**config.mk**
```make
export PLATFORM = ihp-sg13g2
export DESIGN_NAME = ram_sync_param
export DESIGN_NICKNAME = d
export VERILOG_FILES = /design/src/rtl/ram_pkg.sv /design/src/rtl/ram_clear_seq.sv /design/src/rtl/ram_sync_param.sv
export SDC_FILE = /design/constraint.sdc
export NUM_CORES = 1
export LEC_CHECK = 0
export BUFFER_PORTS_ARGS = -buffer_cell sg13g2_buf_2
export CORE_MARGIN = 25
export CORE_UTILIZATION = 40
export DETAILED_ROUTE_END_ITERATION = 10
export PLACE_DENSITY_LB_ADDON = 0.08
export SYNTH_ARGS = -nofsm -noshare
export SYNTH_HDL_FRONTEND = slang
export SYNTH_HIERARCHICAL = 1
export SYNTH_SLANG_ARGS = --single-unit
export TNS_END_PERCENT = 100
```
**constraint.sdc**
```tcl
create_clock -name clk -period 2.8 [get_ports clk]
set_clock_uncertainty 0.2 [all_clocks]
set_input_delay 0.84 -clock clk [delete_from_list [all_inputs] [get_ports clk]]
set_output_delay 0.84 -clock clk [all_outputs]
set_load 0.005 [all_outputs]
```
**src/rtl/ram_pkg.sv**
```systemverilog
// Shared types and helpers for the parametrised synchronous RAM.
// The optional parity path is enabled by defining RAM_PARITY_EN.
package ram_pkg;

    typedef enum logic {
        StClear,
        StIdle
    } ram_state_e;

    localparam int unsigned DefDataW = 16;
    localparam int unsigned DefAddrW = 3;

    // Widest word the parity helper accepts; narrower words are zero-extended.
    localparam int unsigned MaxParityW = 1024;

    function automatic logic even_parity(input logic [MaxParityW-1:0] v);
        return ^v;
    endfunction

endpackage

```
**src/rtl/ram_clear_seq.sv**
```systemverilog
// Clear sequencer: sweeps every address with a zero write after reset or a clr pulse.
// busy is decoded from the state register; clr while sweeping is ignored.
module ram_clear_seq
    import ram_pkg::*;
#(
    parameter int unsigned ADDR_W = DefAddrW
) (
    input  logic              clk,
    input  logic              rst_n,
    input  logic              clr,
    output logic              busy,
    output logic              clr_we,
    output logic [ADDR_W-1:0] clr_addr
);

    ram_state_e        state;
    logic [ADDR_W-1:0] clr_ptr;

    always_ff @(posedge clk or negedge rst_n) begin
        if (!rst_n) begin
            state   <= StClear;
            clr_ptr <= '0;
        end else begin
            unique case (state)
                StClear: begin
                    clr_ptr <= clr_ptr + 1'b1;
                    // Last address written this cycle; pointer wraps back to 0.
                    if (&clr_ptr) begin
                        state <= StIdle;
                    end
                end
                StIdle: begin
                    if (clr) begin
                        state <= StClear;
                    end
                end
                default: state <= StClear;
            endcase
        end
    end

    assign busy     = (state == StClear);
    assign clr_we   = busy;
    assign clr_addr = clr_ptr;

endmodule

```
**src/rtl/ram_sync_param.sv**
```systemverilog
// Parametrised single-port RAM with registered reads, read-valid strobe and clear sweep.
// Define RAM_PARITY_EN to store an even-parity bit per word and flag mismatches on reads.
module ram_sync_param
    import ram_pkg::*;
#(
    parameter int unsigned DATA_W = DefDataW,
    parameter int unsigned ADDR_W = DefAddrW
) (
    input  logic              clk,
    input  logic              rst_n,
    input  logic              cs,
    input  logic              rw,
    input  logic [ADDR_W-1:0] addr,
    input  logic [DATA_W-1:0] d_in,
    input  logic              clr,
    output logic [DATA_W-1:0] d_out,
    output logic              rd_valid,
    output logic              busy,
    output logic              par_err
);

    localparam int unsigned Depth = 2 ** ADDR_W;

    logic [DATA_W-1:0] mem [Depth];
    logic              clr_we;
    logic [ADDR_W-1:0] clr_addr;
    logic              req;
    logic              wr_en;
    logic              rd_en;

    ram_clear_seq #(
        .ADDR_W (ADDR_W)
    ) u_clear_seq (
        .clk      (clk),
        .rst_n    (rst_n),
        .clr      (clr),
        .busy     (busy),
        .clr_we   (clr_we),
        .clr_addr (clr_addr)
    );

    // A clr pulse in IDLE drops the request presented in the same cycle.
    assign req   = cs && !busy && !clr;
    assign wr_en = req && rw;
    assign rd_en = req && !rw;

    always_ff @(posedge clk) begin
        if (clr_we) begin
            mem[clr_addr] <= '0;
        end else if (wr_en) begin
            mem[addr] <= d_in;
        end
    end

    always_ff @(posedge clk or negedge rst_n) begin
        if (!rst_n) begin
            d_out    <= '0;
            rd_valid <= 1'b0;
        end else begin
            rd_valid <= rd_en;
            if (rd_en) begin
                d_out <= mem[addr];
            end
        end
    end

`ifdef RAM_PARITY_EN
    logic mem_par [Depth];

    function automatic logic word_parity(input logic [DATA_W-1:0] w);
        logic [MaxParityW-1:0] ext;
        ext             = '0;
        ext[DATA_W-1:0] = w;
        return even_parity(ext);
    endfunction

    always_ff @(posedge clk) begin
        if (clr_we) begin
            mem_par[clr_addr] <= 1'b0;
        end else if (wr_en) begin
            mem_par[addr] <= word_parity(d_in);
        end
    end

    always_ff @(posedge clk or negedge rst_n) begin
        if (!rst_n) begin
            par_err <= 1'b0;
        end else begin
            par_err <= rd_en && (word_parity(mem[addr]) != mem_par[addr]);
        end
    end
`else
    assign par_err = 1'b0;
`endif

endmodule

```
==> results.json, run 1 <==
{
  "post_synth_instance_area_um2": 13000,
  "rsz0062_at_grt": "no",
  "period_minus_slack_ps": 2150,
  "drive_above_1_share_pct": 12.7,
  "routabilityCongestion": 0.463,
  "detailedRoute.firstIterationViolations": 185,
  "place.detailed.hpwl_um": 17000,
  "holdBufCountCts": 0,
  "layout.cells.most_common": "dfrbpq_1",
  "timing.setup.tns_ps": 0,
  "post_synth.cell_area_avg_um2": 22.6,
  "ys_ff_latch": 149,
  "boundaryPins": 43,
  "synth_comb_area_leader": "multiplexers",
  "synthesis.instances": 575,
  "critical_path_required_ps": 2850,
  "post-route-drc-count": 0,
  "critical_path.n_buffers_inverters": 2,
  "drv_fanout": 1,
  "htreeDepth": 5,
  "hold_viol_final": 0,
  "netlist.area_leader.share_pct": 56.2,
  "cp_peak_stage_delay_ps": 430,
  "detailroute.via_count": 4522,
  "timing.final.crit_share_pct": 76.6,
  "worst_slew_pin_slew_ps": 438,
  "maxSlewViolCount": 0,
  "initial_core_util_pct": 40.8,
  "slowest_stage_cell_cp": "o21ai_1",
  "ctsResizeCount": 0,
  "nWellTaps": 0,
  "routed_wl_um": 23400,
  "grt_overflow": 0,
  "detail_route.vias_per_cell": 5.63,
  "simple_gate_fraction_of_synth_area_pct": 8.57,
  "critical_path.max_fanout": 6,
  "timing.critical_path.cells": "buf_2 > nor2b_2 > nand4_1 > o21ai_1 > buf_1 > mux2_1",
  "cts.path.max_buffers": 3,
  "synth_largest_area_cell": "dfrbpq_1",
  "design.die.area_um2": 53000,
  "endpoint_kind": "flip-flop",
  "final_nets": 818,
  "detailedRoute.firstPassIterationCount": 4,
  "fillCellCount": 1818,
  "synth-xor-area-share_pct": 0.335,
  "share_of_cell_area_taken_by_muxes_after_synthesis_pct": 22.6,
  "compound_gate_portion_of_the_synthesized_area_pct": 6.24,
  "setup.worst_path.class": "primary input to flip-flop",
  "global_route.usage.total_pct": 6.09,
  "path_clk_slew_ps": 30,
  "power.density_nw_per_um2": 427,
  "run_status": "complete, but fails checks",
  "placement.io_buffers": 41,
  "regArea_um2": 7300,
  "power.static_leakage_uw": 1.11,
  "postLayoutCoreUtil_pct": 48.8,
  "maxClockFrequency_mhz": 466,
  "tritoncts": "built",
  "failing_checks": "max-fanout violations",
  "syn2layout_area_growth_pct": 19.7,
  "worst_hold_path_type": "flip-flop to flip-flop",
  "cts_num_sinks": 149,
  "cts.repair_timing.setup_buffer_count": 0,
  "inserted_clock_buffers": 49,
  "timing.max_slew.rel_slack_pct": 82.5,
  "clock-root-buffer": "buf_8",
  "antenna_cells_inserted": 0,
  "setup_viol_count_final": 0,
  "max-vdd-ir-drop_uv": 6140,
  "num_rows": 47,
  "floorplan.core_area_um2": 31900,
  "crit_path_start_kind": "primary input",
  "power_uw": 6640,
  "die_w_um": 230,
  "ant_nets": 0,
  "grt_first_pass_wirelength_um": 35700,
  "crit_family": "compound AO/OA/AOI/OAI gates",
  "ys_warn_count": 4,
  "sequential_element_share_of_the_synthesized_area_pct": 56.2,
  "synthDistinctLibCells": 29,
  "multi_input_comb_area_um2": 4910,
  "maxCapViolations": 0,
  "layout_common_cells": "dfrbpq_1 (149), tiehi (128), mux2_1 (125)",
  "vias_in_the_first_global_route": 4976,
  "die_height_um": 230,
  "netlist_top_cells_area": "dfrbpq_1 (56%), mux2_1 (17%), o21ai_1 (6.1%), nand2b_1 (4.7%), mux4_1 (4.7%)",
  "maximum_number_of_pins_on_one_net_before_global_route_repair": 17,
  "antenna_violations_before_repair": 0,
  "clk-insertion-delay-late_ps": 370,
  "route.detailed.wl_per_inst_um": 29.1,
  "critical_path_arrival_ps": 2200
}
==> path summary, 6_finish.rpt <==
kind	start	to	slack (ps)	depth (start not counted)
setup / recovery	rw	mem[0][5]	650	6
hold / removal	d_out[4]	d_out[4]	80	2
setup reg to reg	u_clear_seq/state	mem[0][5]	720	7
hold reg to reg	d_out[4]	d_out[4]	80	2
max in group asynchronous	rst_n	d_out[10]	1510	2
min in group asynchronous	rst_n	u_clear_seq/clr_addr[0]	500	1
==> flip-flops by register name (all words and copies together) (netlist names) <==
signal and count:
mem 128, u_clear_seq/state 1, rd_valid 1, u_clear_seq/clr_addr 3
d_out 16
==> synthesized netlist by cell type (all sizes together) <==
cell / count
dfrbpq: 149
mux2: 128
o21ai: 87
nand2b: 68
buf: 60
nand2: 19
and2: 17
mux4: 16
nand3: 5
nor2b: 5
inv: 4
nor2: 3
xnor2: 3
a22oi: 2
nand4: 2
and3: 1
and4: 1
nand3b: 1
or2: 1
or4: 1
tiehi: 1
tielo: 1
==> kinds of logic after synthesis <==
kind of cell / after synthesis
AO/OA/AOI/OAI: 89
XOR/XNOR: 3
buffers and inverters: 64
flip-flops: 149
multiplexers: 144
other: 2
AND/OR/NAND/NOR: 124
==> report_power, final <==
group	total, uW	internal (uW)	switching (uW)
clock	2450	1700	750
sequential	3240	3160	82.6
combinational	947	502	445
total	6640	5370	1280
==> per-stage QoR <==
stage                     hold WS [ps]  area, um2  setup WS [ps]  std cells
after detailed placement          74.7      14000            278        743
after CTS                         82.5      15600            682        803
after global routing              96.6      15600            560        803
after global placement            73.1      14000            295        743
final                             78.8      15600            654        803
after floorplan                   70.1      13900            826        702
==> worst register-to-register path, stage delays in order, from the launching register on <==
cell      delay (ps)
dfrbpq_1         240
inv_1            130
buf_1            130
nor2b_2          100
nand4_1          240
o21ai_1          430
buf_1            290
mux2_1           210
==> metal layers <==
metal   wire length [um]  GRT usage (%)  vias up
Metal5                 0              0        -
Metal4               271              0        0
Metal3             10700           9.91       36
Metal1                 -              -     2440
Metal2             12400           15.0     2046
==> cell type report <==
class,count,share of cell area [%]
clock buffer,49,9.67
clock inverter,11,0.385
inverter,4,0.140
multi-input combinational,360,31.5
sequential,149,46.9
tie,129,6.02
timing repair buffer,101,5.34
No activity file was read; power rests on OpenSTA's default activity.
==> run 2: changes to the inputs <==
==> constraint.sdc (replaced) <==
create_clock -name clk -period 1.9 [get_ports clk]
set_clock_uncertainty 0.2 [all_clocks]
set_input_delay 0.57 -clock clk [delete_from_list [all_inputs] [get_ports clk]]
set_output_delay 0.57 -clock clk [all_outputs]
set_load 0.005 [all_outputs]
==> results.json, run 2 (synthesis results as in run 1) <==
{
  "run_status": "complete, but fails checks",
  "failing_checks": "max-fanout violations",
  "crit_family": "buffers and inverters",
  "layout_common_cells": "dfrbpq_1 (149), tiehi (128), mux2_1 (125)",
  "routed_wl_um": 22500,
  "clockPowerShare_pct": 36.1,
  "die_height_um": 230,
  "antenna_cells_inserted": 0,
  "power.density_nw_per_um2": 619,
  "cp_peak_stage_delay_ps": 230,
  "ant_nets": 0,
  "maxSlewViolCount": 0,
  "global_route.usage.total_pct": 5.92,
  "detail_route.vias_per_cell": 5.47,
  "slowest_stage_cell_cp": "dfrbpq_1",
  "initial_core_util_pct": 40.8,
  "route.detailed.wl_per_inst_um": 27.6,
  "clk-insertion-delay-late_ps": 370,
  "critical_path_required_ps": 1950,
  "cell_internal_pwr_uw": 8090,
  "cts_num_sinks": 149,
  "crit_path_start_kind": "flip-flop",
  "setup.worst_path.class": "flip-flop to flip-flop",
  "power.static_leakage_uw": 1.10,
  "design.die.area_um2": 53000,
  "antenna_violations_before_repair": 0,
  "detailedRoute.firstIterationViolations": 195,
  "die_w_um": 230,
  "flip_flop_count_of_the_largest_register_all_copies_and_words_added": 128,
  "path_clk_slew_ps": 20,
  "layout.cells.most_common": "dfrbpq_1",
  "vias_in_the_first_global_route": 4872,
  "hold_viol_final": 0,
  "tritoncts": "built",
  "detailroute.wirelength.metal4_um": 103,
  "seq_power_share_pct": 47.9,
  "num_rows": 47,
  "total_switching_power_uw": 1870,
  "inserted_clock_buffers": 49,
  "uppermost_signal_routing_layer_after_detailed_routing": "Metal4",
  "cts.repair_timing.setup_buffer_count": 0,
  "setup_viol_count_final": 0,
  "ctsResizeCount": 0,
  "placement.io_buffers": 41,
  "worst_hold_path_type": "flip-flop to flip-flop",
  "nWellTaps": 0,
  "max-vdd-ir-drop_uv": 10000,
  "maximum_number_of_pins_on_one_net_before_global_route_repair": 17,
  "critical_path_arrival_ps": 1680,
  "post-route-drc-count": 0,
  "timing.final.crit_share_pct": 85.6,
  "floorplan.core_area_um2": 31900,
  "holdBufCountCts": 0,
  "boundaryPins": 43,
  "max_flop_register": "mem",
  "critical_path.n_buffers_inverters": 4,
  "fin_area_um2": 16100,
  "endpoint_kind": "flip-flop",
  "final_nets": 829,
  "wl_metal2_um": 12200,
  "place.detailed.hpwl_um": 16500,
  "grt_overflow": 0,
  "syn2layout_area_growth_pct": 23.9,
  "drive_above_1_share_pct": 17.0,
  "drv_fanout": 1,
  "cts.path.max_buffers": 3,
  "critical_path.max_fanout": 8,
  "maxCapViolations": 0,
  "rsz0062_at_grt": "no",
  "routabilityCongestion": 0.469,
  "wl_metal3_um": 10100,
  "swShare_pct": 18.8,
  "grt_first_pass_wirelength_um": 34700,
  "finish.cell_count_without_fillers": 814,
  "p_comb_share_pct": 16.0,
  "clock-root-buffer": "buf_8",
  "maxClockFrequency_mhz": 615,
  "period_minus_slack_ps": 1630,
  "detailedRoute.firstPassIterationCount": 4,
  "timing.critical_path.cells": "inv_1 > nor2b_2 > buf_1 > nand4_1 > o21ai_1 > buf_2 > buf_8 > mux2_1",
  "timing.max_slew.rel_slack_pct": 88.8,
  "worst_slew_pin_slew_ps": 280,
  "htreeDepth": 5,
  "dpl-instance-area_um2": 14500,
  "post-place-cells": 754,
  "detailroute.via_count": 4455
}
[run 2: tightest hold or removal path, stage by stage (launching register included)]
cell and delay, ps:
dfrbpq_1 170, nand2_1 30, o21ai_1 40
[run 2: power by group through the flow]
stage	Sequential (uW)	Combinational, uW	Clock, uW
2_1_floorplan	4790	1170	0
3_3_place_gp	4810	1630	0
3_5_place_dp	4810	1630	0
4_1_cts	4780	1640	3650
5_1_grt	4800	1740	3800
6_report	4770	1600	3600
[run 2: cell type report]
cell class / instances / area (um2)
fillers: 1769 / 15800
flip-flops and latches: 149 / 7300
clock inverters: 11 / 59.9
inverters: 4 / 21.8
repair buffers: 112 / 1370
multi-input cells: 360 / 4910
clock buffers: 49 / 1500
tie cells: 129 / 936
[run 2: metal layers]
| metal | global-route usage (%) | up-vias |
|---|---|---|
| Metal5 | 0 | - |
| Metal4 | 0 | 0 |
| Metal3 | 9.72 | 23 |
| Metal2 | 14.4 | 1956 |
| Metal1 | - | 2476 |
[run 2: per-stage QoR]
stage / util, % / power [uW] / TNS (ps) / hold slack [ps] / setup WS (ps)
CTS: 50.5 / 10100 / 0 / 83.5 / 262
finish: 50.5 / 9970 / 0 / 77.6 / 274
global route: 50.5 / 10300 / 0 / 96.6 / 98.5
floorplan: - / 5960 / 0 / 70.1 / 196
detailed placement: 45.6 / 6440 / -324 / 76.5 / -43.2
global placement: 45.6 / 6430 / -339 / 71.1 / -18.2
[run 2: worst paths after layout]
path,from,end,slack (ps),cells after the start
setup reg to reg,u_clear_seq/state,mem[7][12],270,8
setup / recovery,u_clear_seq/state,mem[7][12],270,8
hold reg to reg,d_out[1],d_out[1],80,2
hold / removal,d_out[1],d_out[1],80,2
min in group asynchronous,rst_n,d_out[2],250,1
max in group asynchronous,rst_n,d_out[6],920,2
==> run 3: changes to the inputs <==
--- a/config.mk
+++ b/config.mk
@@ -7,7 +7,7 @@
 export LEC_CHECK = 0
 export BUFFER_PORTS_ARGS = -buffer_cell sg13g2_buf_2
 export CORE_MARGIN = 25
-export CORE_UTILIZATION = 40
+export CORE_UTILIZATION = 50
 export DETAILED_ROUTE_END_ITERATION = 10
 export PLACE_DENSITY_LB_ADDON = 0.08
 export SYNTH_ARGS = -nofsm -noshare
==> results.json, run 3 (synthesis results as in run 1) <==
{
  "max-vdd-ir-drop_uv": 9300,
  "worst_hold_startpoint": "d_out[5]",
  "drv_fanout": 1,
  "setup.worst_path.class": "flip-flop to flip-flop",
  "grt_overflow": 0,
  "vias_in_the_first_global_route": 4863,
  "power.static_leakage_uw": 0.721,
  "crit_path_start_kind": "flip-flop",
  "die_w_um": 211,
  "grt_first_pass_wirelength_um": 34500,
  "run_status": "complete, but fails checks",
  "detail_route.vias_per_cell": 5.71,
  "critical_path_required_ps": 1950,
  "detailroute.via_count": 4576,
  "crit_family": "buffers and inverters",
  "routabilityCongestion": 0.485,
  "failing_checks": "max-fanout violations",
  "postLayoutCoreUtil_pct": 61.7,
  "timing.final.crit_share_pct": 89.5,
  "clock-root-buffer": "buf_8",
  "maxSlewViolCount": 0,
  "slowest_stage_cell_cp": "o21ai_1",
  "drive_above_1_share_pct": 15.8,
  "cts_num_sinks": 149,
  "path_clk_slew_ps": 30,
  "layout_common_cells": "dfrbpq_1 (149), tiehi (128), mux2_1 (125)",
  "clk-insertion-delay-late_ps": 370,
  "hold_viol_final": 0,
  "timing.critical_path.cells": "inv_1 > nor2_2 > nand4_1 > o21ai_1 > buf_2 > mux2_1",
  "placement.io_buffers": 41,
  "timing.setup.tns_ps": 0,
  "route.detailed.wl_per_inst_um": 27.8,
  "cts.repair_timing.setup_buffer_count": 0,
  "fin_area_um2": 15700,
  "holdBufCountCts": 0,
  "place.detailed.hpwl_um": 16000,
  "inserted_clock_buffers": 49,
  "detailedRoute.firstIterationViolations": 231,
  "routed_wl_um": 22300,
  "post-route-drc-count": 0,
  "critical_path.n_buffers_inverters": 2,
  "design.die.area_um2": 44600,
  "layout.cells.most_common": "dfrbpq_1",
  "worst_slew_pin_slew_ps": 342,
  "dpl-instance-area_um2": 14100,
  "critical_path.max_fanout": 6,
  "initial_core_util_pct": 51.1,
  "setup_viol_count_final": 0,
  "antenna_violations_before_repair": 0,
  "nWellTaps": 0,
  "rsz0062_at_grt": "no",
  "global_route.usage.total_pct": 6.81,
  "final_nets": 817,
  "timing.max_slew.rel_slack_pct": 86.4,
  "worst_hold_path_type": "flip-flop to flip-flop",
  "period_minus_slack_ps": 1700,
  "endpoint_kind": "flip-flop",
  "antenna_cells_inserted": 0,
  "maximum_number_of_pins_on_one_net_before_global_route_repair": 17,
  "num_rows": 42,
  "rrSetupSlack_ps": 200,
  "flip_flop_count_of_the_largest_register_all_copies_and_words_added": 128,
  "multi_input_comb_area_um2": 4910,
  "fillCellCount": 1247,
  "maxCapViolations": 0,
  "max_flop_register": "mem",
  "ant_nets": 0,
  "critical_path_arrival_ps": 1750,
  "maxClockFrequency_mhz": 588,
  "setup.worst_path.start": "u_clear_seq/state",
  "cp_peak_stage_delay_ps": 280,
  "cts.path.max_buffers": 3,
  "detailedRoute.firstPassIterationCount": 4,
  "boundaryPins": 43,
  "tritoncts": "built",
  "die_height_um": 211,
  "regArea_um2": 7300,
  "ctsResizeCount": 0,
  "power.density_nw_per_um2": 625,
  "syn2layout_area_growth_pct": 20.8,
  "floorplan.core_area_um2": 25500,
  "worstReg2RegStart": "u_clear_seq/state",
  "htreeDepth": 5
}
## run 3: area by class of cell
class | instances | share of cell area (%)
sequential | 149 | 46.5
multi-input combinational | 360 | 31.2
clock buffer | 49 | 9.58
timing repair buffer | 100 | 6.19
tie | 129 | 5.96
clock inverter | 11 | 0.381
inverter | 4 | 0.139
## run 3: tightest hold or removal path, cell delays in order (launching register included)
cell	delay, ps
dfrbpq_1	170
nand2_1	30
o21ai_1	40
## run 3: through the flow
step | hold slack [ps] | setup slack, ps | power [uW] | std cells
2_1_floorplan | 70.1 | 196 | 5960 | 702
3_3_place_gp | 71.1 | -66.6 | 6230 | 742
3_5_place_dp | 74.9 | -55.8 | 6240 | 742
4_1_cts | 82.1 | 192 | 9870 | 802
5_1_grt | 97.0 | 12.7 | 10100 | 802
6_report | 76.8 | 200 | 9810 | 802
## run 3: power by group
part	total, uW	internal, uW	switching [uW]
Clock	3620	2510	1110
Sequential	4770	4660	118
Combinational	1410	774	636
## run 3: metal layers
| layer | share of wire (%) | GRT usage, % | vias to the layer above | wire (um) |
|---|---|---|---|---|
| Metal5 | 0 | 0 | - | 0 |
| Metal1 | - | - | 2446 | - |
| Metal4 | 1.3 | 0.0881 | 0 | 299 |
| Metal2 | 57 | 17.6 | 2075 | 12700 |
| Metal3 | 42 | 10.3 | 55 | 9320 |
## run 3: worst paths after layout
kind                        endpoint  cells after the start
setup / recovery           mem[7][9]                      6
hold / removal              d_out[5]                      2
setup reg to reg           mem[7][9]                      6
hold reg to reg             d_out[5]                      2
max in group asynchronous  d_out[12]                      2
min in group asynchronous   rd_valid                      1
